===== src/rtl/updown_counter_if.sv =====
// updown_counter_if -- control/status bundle of the up/down counter.
//   sclk     : divided clock from clock_divider, sampled as plain data
//   en, up   : count enable and direction (1 = up)
//   load     : synchronous load strobe, load_val is the value loaded
//   count    : current count
//   dir      : registered direction (holds its last value while disabled)
//   tc       : one-cycle terminal-count pulse
//   cnt_zero : count == 0 (combinational)
//   cnt_max  : count == all ones (combinational)
// master = the block driving the controls, slave = the counter.
interface updown_counter_if #(
  parameter int WIDTH = 4
);
  logic             sclk;
  logic             en;
  logic             up;
  logic             load;
  logic [WIDTH-1:0] load_val;
  logic [WIDTH-1:0] count;
  logic             dir;
  logic             tc;
  logic             cnt_zero;
  logic             cnt_max;

  modport master (
    output sclk, en, up, load, load_val,
    input  count, dir, tc, cnt_zero, cnt_max
  );

  modport slave (
    input  sclk, en, up, load, load_val,
    output count, dir, tc, cnt_zero, cnt_max
  );
endinterface


===== src/rtl/updown_counter.sv =====
// updown_counter -- up/down counter stepped once per rising edge of sclk.
// sclk is a slow level from the clock divider; it is synchronised and
// edge-detected on clk and never used as a clock.
// Ports:
//   clk   : system clock, rising edge
//   reset : synchronous, active-high
//   bus   : updown_counter_if.slave (sclk/en/up/load/load_val in,
//           count/dir/tc/cnt_zero/cnt_max out)
// Parameters:
//   WIDTH : counter width
//   WRAP  : 1 = wrap around at the bounds, 0 = saturate at the bounds
module updown_counter #(
  parameter int WIDTH = 4,
  parameter int WRAP  = 1
) (
  input  logic               clk,
  input  logic               reset,
  updown_counter_if.slave    bus
);

  typedef enum logic [1:0] {
    ST_HOLD = 2'd0,
    ST_UP   = 2'd1,
    ST_DOWN = 2'd2
  } state_t;

  logic             r_s1, r_s2, r_s3;
  state_t           r_state;
  logic             r_dir;
  logic             r_tc;
  logic [WIDTH-1:0] r_count;

  logic             w_tick;
  logic             w_at_max;
  logic             w_at_zero;

  // r_s1/r_s2 synchronise sclk; r_s3 is the delayed copy for edge detect.
  assign w_tick    = r_s2 & ~r_s3;
  assign w_at_max  = (r_count == {WIDTH{1'b1}});
  assign w_at_zero = (r_count == {WIDTH{1'b0}});

  always_ff @(posedge clk) begin
    if (reset) begin
      r_s1    <= 1'b0;
      r_s2    <= 1'b0;
      r_s3    <= 1'b0;
      r_state <= ST_HOLD;
      r_dir   <= 1'b1;
      r_tc    <= 1'b0;
      r_count <= '0;
    end else begin
      r_s1 <= bus.sclk;
      r_s2 <= r_s1;
      r_s3 <= r_s2;

      // Mode register follows en/up every cycle; the count below uses the
      // registered mode, so a mode change lags by one clk.
      if (!bus.en) begin
        r_state <= ST_HOLD;
      end else if (bus.up) begin
        r_state <= ST_UP;
        r_dir   <= 1'b1;
      end else begin
        r_state <= ST_DOWN;
        r_dir   <= 1'b0;
      end

      r_tc <= 1'b0;
      if (bus.load) begin
        // Load beats a coincident tick; that tick is dropped, not deferred.
        r_count <= bus.load_val;
      end else if (w_tick) begin
        case (r_state)
          ST_UP: begin
            r_tc <= w_at_max;
            if (!w_at_max || (WRAP != 0)) r_count <= r_count + WIDTH'(1);
          end
          ST_DOWN: begin
            r_tc <= w_at_zero;
            if (!w_at_zero || (WRAP != 0)) r_count <= r_count - WIDTH'(1);
          end
          default: ;
        endcase
      end
    end
  end

  assign bus.count    = r_count;
  assign bus.dir      = r_dir;
  assign bus.tc       = r_tc;
  assign bus.cnt_zero = w_at_zero;
  assign bus.cnt_max  = w_at_max;

endmodule


===== src/flat_wrapper.sv =====
// flat-port wrapper written by rule: the top's interface ports become plain ports
module updown_counter_flat 
#(
  parameter int WIDTH = 4,
  parameter int WRAP  = 1
)
  (clk, reset, bus_sclk, bus_en, bus_up, bus_load, bus_load_val, bus_count, bus_dir, bus_tc, bus_cnt_zero, bus_cnt_max);
  updown_counter_if #(.WIDTH(WIDTH)) bus_i ();
  input  logic clk;
  input  logic reset;
  input wire logic [$bits(bus_i.sclk)-1:0] bus_sclk;
  input wire logic [$bits(bus_i.en)-1:0] bus_en;
  input wire logic [$bits(bus_i.up)-1:0] bus_up;
  input wire logic [$bits(bus_i.load)-1:0] bus_load;
  input wire logic [$bits(bus_i.load_val)-1:0] bus_load_val;
  output wire logic [$bits(bus_i.count)-1:0] bus_count;
  output wire logic [$bits(bus_i.dir)-1:0] bus_dir;
  output wire logic [$bits(bus_i.tc)-1:0] bus_tc;
  output wire logic [$bits(bus_i.cnt_zero)-1:0] bus_cnt_zero;
  output wire logic [$bits(bus_i.cnt_max)-1:0] bus_cnt_max;
  assign bus_i.sclk = bus_sclk;
  assign bus_i.en = bus_en;
  assign bus_i.up = bus_up;
  assign bus_i.load = bus_load;
  assign bus_i.load_val = bus_load_val;
  assign bus_count = bus_i.count;
  assign bus_dir = bus_i.dir;
  assign bus_tc = bus_i.tc;
  assign bus_cnt_zero = bus_i.cnt_zero;
  assign bus_cnt_max = bus_i.cnt_max;
  updown_counter #(.WIDTH(WIDTH), .WRAP(WRAP)) u_core (.clk(clk), .reset(reset), .bus(bus_i));
endmodule

===== config.mk =====
export PLATFORM = ihp-sg13g2
export DESIGN_NAME = updown_counter_flat
export DESIGN_NICKNAME = d
export VERILOG_FILES = /design/src/rtl/updown_counter_if.sv /design/src/rtl/updown_counter.sv /design/src/flat_wrapper.sv
export SDC_FILE = /design/constraint.sdc
export NUM_CORES = 1
export LEC_CHECK = 0
export BUFFER_PORTS_ARGS = -buffer_cell sg13g2_buf_2
export CAP_MARGIN = 5
export CORE_AREA = 18 18 81 84
export DETAILED_ROUTE_END_ITERATION = 7
export DIE_AREA = 0 0 99 102
export GPL_TIMING_DRIVEN = 1
export PLACE_DENSITY = 0.47
export REMOVE_ABC_BUFFERS = 1
export SLEW_MARGIN = 15
export SYNTH_ARGS = -nofsm -noshare
export SYNTH_HDL_FRONTEND = slang
export SYNTH_SLANG_ARGS = --single-unit

===== constraint.sdc =====
create_clock -name clk -period 1.3 [get_ports clk]
set_clock_uncertainty 0.2 [all_clocks]
set_input_delay 0.26 -clock clk [delete_from_list [all_inputs] [get_ports clk]]
set_output_delay 0.26 -clock clk [all_outputs]
set_load 0.005 [all_outputs]

==> results of run 1 <==
[power by group through the flow]
stage          sequential [W]  clock, W  combinational (W)
2_1_floorplan        0.000485         0          0.0000355
3_3_place_gp         0.000486         0          0.0000665
3_5_place_dp         0.000486         0          0.0000659
4_1_cts              0.000477  0.000131          0.0000681
5_1_grt              0.000479  0.000147          0.0000771
6_report             0.000479  0.000123          0.0000672
[per-stage QoR]
step	hold WS [ps]	power [W]	utilization (%)	setup slack [ps]
6_report	25.7	0.000669	33.5	86.7
5_1_grt	7.59	0.000703	33.5	4.08
3_3_place_gp	55.9	0.000553	32.1	194
2_1_floorplan	43.2	0.000520	-	259
4_1_cts	19.1	0.000676	33.3	26.1
3_5_place_dp	51.5	0.000552	32.1	189
[sequential cells by signal, summed over array words and instances, names as in the netlist]
signal            cells
u_core.bus.count      4
u_core.r_state        2
u_core.bus.dir        1
u_core.bus.tc         1
u_core.r_s1           1
u_core.r_s2           1
u_core.r_s3           1
[metal layers]
| metal | part of all wire (%) | wire, microns |
|---|---|---|
| Metal2 | 56 | 1100 |
| Metal3 | 43 | 841 |
| Metal4 | 0.61 | 12 |
| Metal5 | 0 | 0 |
[path summary, 6_finish.rpt]
check	cells after the start	slack, ps	to
min	2	30	u_core.r_s1
max	3	90	bus_cnt_zero
max reg2reg	4	160	u_core.bus.count[3]
min reg2reg	1	70	u_core.r_s2
[cell usage after synthesis (all sizes together)]
library cell / count / area [sq um]
a21oi: 2 / 18.1
a22oi: 3 / 32.5
and2: 2 / 18.1
and3: 1 / 12.7
buf: 1 / 9.07
dfrbpq: 11 / 539
inv: 4 / 21.8
mux2: 2 / 38.1
nand2: 3 / 21.8
nand2b: 1 / 9.07
nand3: 6 / 54.4
nand3b: 3 / 38.1
nor2: 5 / 36.3
nor2b: 8 / 83.5
nor3: 3 / 27.2
nor4: 2 / 32.7
o21ai: 4 / 36.3
or3: 1 / 12.7
tiehi: 1 / 7.26
xor2: 1 / 14.5
[worst max-delay path, stage by stage, from the launching register on]
cell and delay [ps]:
dfrbpq_1 230, or3_1 170, nor2_1 90, buf_2 100
[logic make-up (layout without fill, tap and decap cells)]
family	Yosys count	count (layout)	synth area share (%)
buf+inv	5	27	2.90
flops	11	11	50.7
simple gates	35	35	32.6
other cells	1	11	0.683
mux	2	2	3.58
xor+xnor	1	1	1.37
compound gates	9	9	8.18
[area by class of cell]
type / instances / area share, %
multi-input combinational: 47 / 36.4
sequential: 11 / 40.4
inverter: 4 / 1.62
clock buffer: 3 / 2.02
tie: 11 / 5.94
clock inverter: 1 / 0.405
timing repair buffer: 19 / 13.2
[repair_timing]
action / CTS / global route
resized for setup: 0 / 3
setup endpoints to repair: 0 / 2
endpoints found under the hold margin: 1 / 0
hold buffers: 1 / 0
==> flow_metrics.tcl, run 1 <==
set metrics [dict create \
    p_sw_share_pct 17.3 \
    slew_violations 0 \
    synth_area_sq_um 1060 \
    cp_max_fo 5 \
    htreeDepth 1 \
    worstMarginPinSlew_ps 223 \
    setup_viol 0 \
    placed_area_sq_um 1290 \
    initial_core_util_pct 26.5 \
    hpwl_microns 1590 \
    slew_headroom_pct 91.1 \
    cts_buffers 3 \
    startpoint "u_core.bus.count[2]" \
    grt_util_metal3_pct 4.94 \
    remaining_drc_errors 0 \
    tritoncts "done" \
    grt_max_degree 8 \
    grt_pass1_vias 549 \
    use_metal2_pct 7.76 \
    nets 107 \
    fmax_mhz 824 \
    cp-end-kind "output pin" \
    track_usage_pct 3.11 \
    r2r_start "u_core.r_state[1]" \
    fill_cells 290 \
    io_buffers 17 \
    die_area_sq_um 10100 \
    grt_pass1_wl_microns 3380 \
    final_common_cell "buf_2" \
    cts_setup_buffers 0 \
    p_sw_w 0.000116 \
    gp_congestion 0.475 \
    crit_arrival_ps 750 \
    clockBufferDepth 2 \
    outcome "finished, final reports clean" \
    p_per_area_nw_per_um2 498 \
    rsz0062_at_grt "no" \
    netlist_instances 64 \
    yosysUniqueCellTypes 23 \
    tns_ps 0 \
    antenna_found_initial 0 \
    multi_input_area_sq_um 490 \
    antenna_left 0 \
    ys_seq_elements 11 \
    p_leak_nw 166 \
    grt-ovfl-total 0 \
    fin_crit_sh_pct 93.3 \
    drv_fanout 0 \
    area_growth_pct 26.5 \
    pwr-share-comb_pct 10.0 \
    hp-class "in2reg" \
    crit_type "reg2out" \
    dp_cells 91 \
    clk_pin_slew_ps 70 \
    num_io_pins 18 \
    n_antenna_cell 0 \
    use_metal4_pct 0 \
    taps 0 \
    cts.sinks 11 \
    synth_area_per_cell_sq_um 16.6 \
    final_area_sq_um 1340 \
    p_seq_share_pct 71.6 \
    seq_area_sq_um 543 \
    dr.first_iter.drc_count 24 \
    mostFrequentLayoutCells "buf_2, tiehi, dfrbpq_1" \
    clockRootBuffer "buf_2" \
    fin_cells 96 \
    drt-total-wl_microns 1960 \
    vias 491 \
    wl_per_cell_microns 20.4 \
    core_area_sq_um 4010 \
    drtPass1Iterations 4 \
    p_int_w 0.000553 \
    start_kind "register" \
    irDropWorstVdd_v 0.00213 \
    layout_min_cycle_time_ps 1210 \
    ys_seq_area_share_pct 50.7 \
    clock_latency_ps 170 \
    num_rows 17 \
    hold_viol 0 \
    p_clk_share_pct 18.4 \
    cp_data_required_time_ps 840 \
    hp-start "reset" \
    maxCapViolations 0 \
    die_w_microns 99 \
    die_h_microns 102 \
    yosysWarnings 1 \
    grt_busiest_layer "Metal2" \
    drive_gt1_share_pct 29.2 \
    vias_per_cell 5.11 \
]
(Power assumes the default switching activity.)
==> inputs of run 2 (changes only) <==
PLACE_DENSITY = unset   (was 0.47)
PLACE_DENSITY_LB_ADDON = 0.05   (was unset)
==> run 2 against run 1 <==
  * Sequential cell count stayed put
  * Combinational power decreased by 2%
  * Die area unchanged
  * Routed wire length rose by 3.0%
  * Critical path type unchanged
==> flow_metrics.tcl, run 2 (same netlist as run 1, synthesis figures left out) <==
set metrics [dict create \
    fin_util_pct 33.0 \
    taps 0 \
    die_h_microns 102 \
    seq_area_sq_um 543 \
    cp_max_fo 7 \
    wl_metal2_microns 1040 \
    clock_latency_ps 170 \
    initial_core_util_pct 26.5 \
    drv_fanout 0 \
    start_kind "register" \
    num_rows 17 \
    final_area_sq_um 1320 \
    io_buffers 17 \
    worstMarginPinSlew_ps 208 \
    vias 507 \
    vias_per_cell 5.34 \
    drt-total-wl_microns 2020 \
    largest_reg_flops 4 \
    die_area_sq_um 10100 \
    hpwl_microns 1640 \
    placed_area_sq_um 1290 \
    die_w_microns 99 \
    cp_data_required_time_ps 840 \
    critPathBufInv 1 \
    core_area_sq_um 4010 \
    cts-hold-fix-buffers 0 \
    drtPass1Iterations 3 \
    clockRootBuffer "buf_2" \
    irDropWorstVdd_v 0.00172 \
    n_antenna_cell 0 \
    crit_chain "or3_1, nor2_1, buf_2" \
    tritoncts "done" \
    multi_input_area_sq_um 486 \
    dr.first_iter.drc_count 33 \
    antenna_found_initial 0 \
    htreeDepth 1 \
    hold_viol 0 \
    p_per_area_nw_per_um2 506 \
    hp-class "in2reg" \
    fin_crit_sh_pct 93.3 \
    grt_pass1_wl_microns 3300 \
    p_leak_nw 169 \
    wl_per_cell_microns 21.2 \
    antenna_left 0 \
    num_io_pins 18 \
    crit_type "reg2out" \
    outcome "finished, final reports clean" \
    remaining_drc_errors 0 \
    maxCapViolations 0 \
    mostFrequentLayoutCells "buf_2, tiehi, dfrbpq_1" \
    critPathMaxStageDelay_ps 240 \
    final_common_cell "buf_2" \
    grt-ovfl-total 0 \
    drive_gt1_share_pct 28.4 \
    setup_viol 0 \
    dr_wl_metal3_microns 968 \
    area_growth_pct 24.6 \
    crit_arrival_ps 750 \
    slew_headroom_pct 91.7 \
    clk_pin_slew_ps 70 \
    total_power_w 0.000670 \
    grt_pass1_vias 529 \
    grt_max_degree 8 \
    fill_cells 284 \
    nets 106 \
    tns_ps 0 \
    slew_violations 0 \
    cp-end-kind "output pin" \
    cts.sinks 11 \
    slowest_stage "dfrbpq_2" \
    rsz0062_at_grt "no" \
    cts_buffers 3 \
    gp_congestion 0.472 \
    routed-wl-metal4_microns 4 \
    track_usage_pct 3.12 \
    dp_cells 91 \
    crit_family "simple AND/OR/NAND/NOR gates" \
    clockBufferDepth 2 \
    layout_min_cycle_time_ps 1210 \
    fmax_mhz 824 \
    fin_cells 95 \
]
[run 2: cell count changes in the layout (fill, tap and decap cells not counted), sizes merged]
cell         delta
dlygate4sd3     -1
[run 2: cell type report]
type / count / area share (%)
Multi-Input combinational cell: 47 / 36.7
Clock buffer: 3 / 2.05
Inverter: 4 / 1.64
Sequential cell: 11 / 41.0
Timing Repair Buffer: 18 / 12.2
Tie cell: 11 / 6.03
Clock inverter: 1 / 0.411
[run 2: per-layer routing]
metal   track usage (%)  part of all wire (%)
Metal2             7.52                    52
Metal3             5.17                    48
Metal4                0                  0.20
Metal5                0                     0
[run 2: final timing paths]
check	from	endpoint	slack (ps)	cells past startpoint
worst max-delay path	u_core.bus.count[0]	bus_cnt_zero	90	3
worst min-delay path	bus_up	u_core.r_state[1]	7	2
worst max register to register	u_core.r_state[1]	u_core.bus.count[3]	170	4
worst min register to register	u_core.r_s1	u_core.r_s2	70	1
[run 2: metrics by stage]
stage               worst slack (ps)  hold WS, ps
floorplan                        259         43.2
global placement                 191         56.7
detailed placement               178         51.5
CTS                             26.2         1.28
global route                    3.03         3.68
finish                          86.5         7.18
[run 2: report_power, final]
group          switching, W  total [W]  internal, W
clock             0.0000759   0.000125    0.0000486
combinational     0.0000326  0.0000659    0.0000333
sequential       0.00000930   0.000479     0.000470
total              0.000118   0.000670     0.000552
[run 2: timing repair]
item                                    4_1_cts  5_1_grt
setup buffers                                 0        0
endpoints found under the setup margin        0        2
gates resized for setup                       0        2
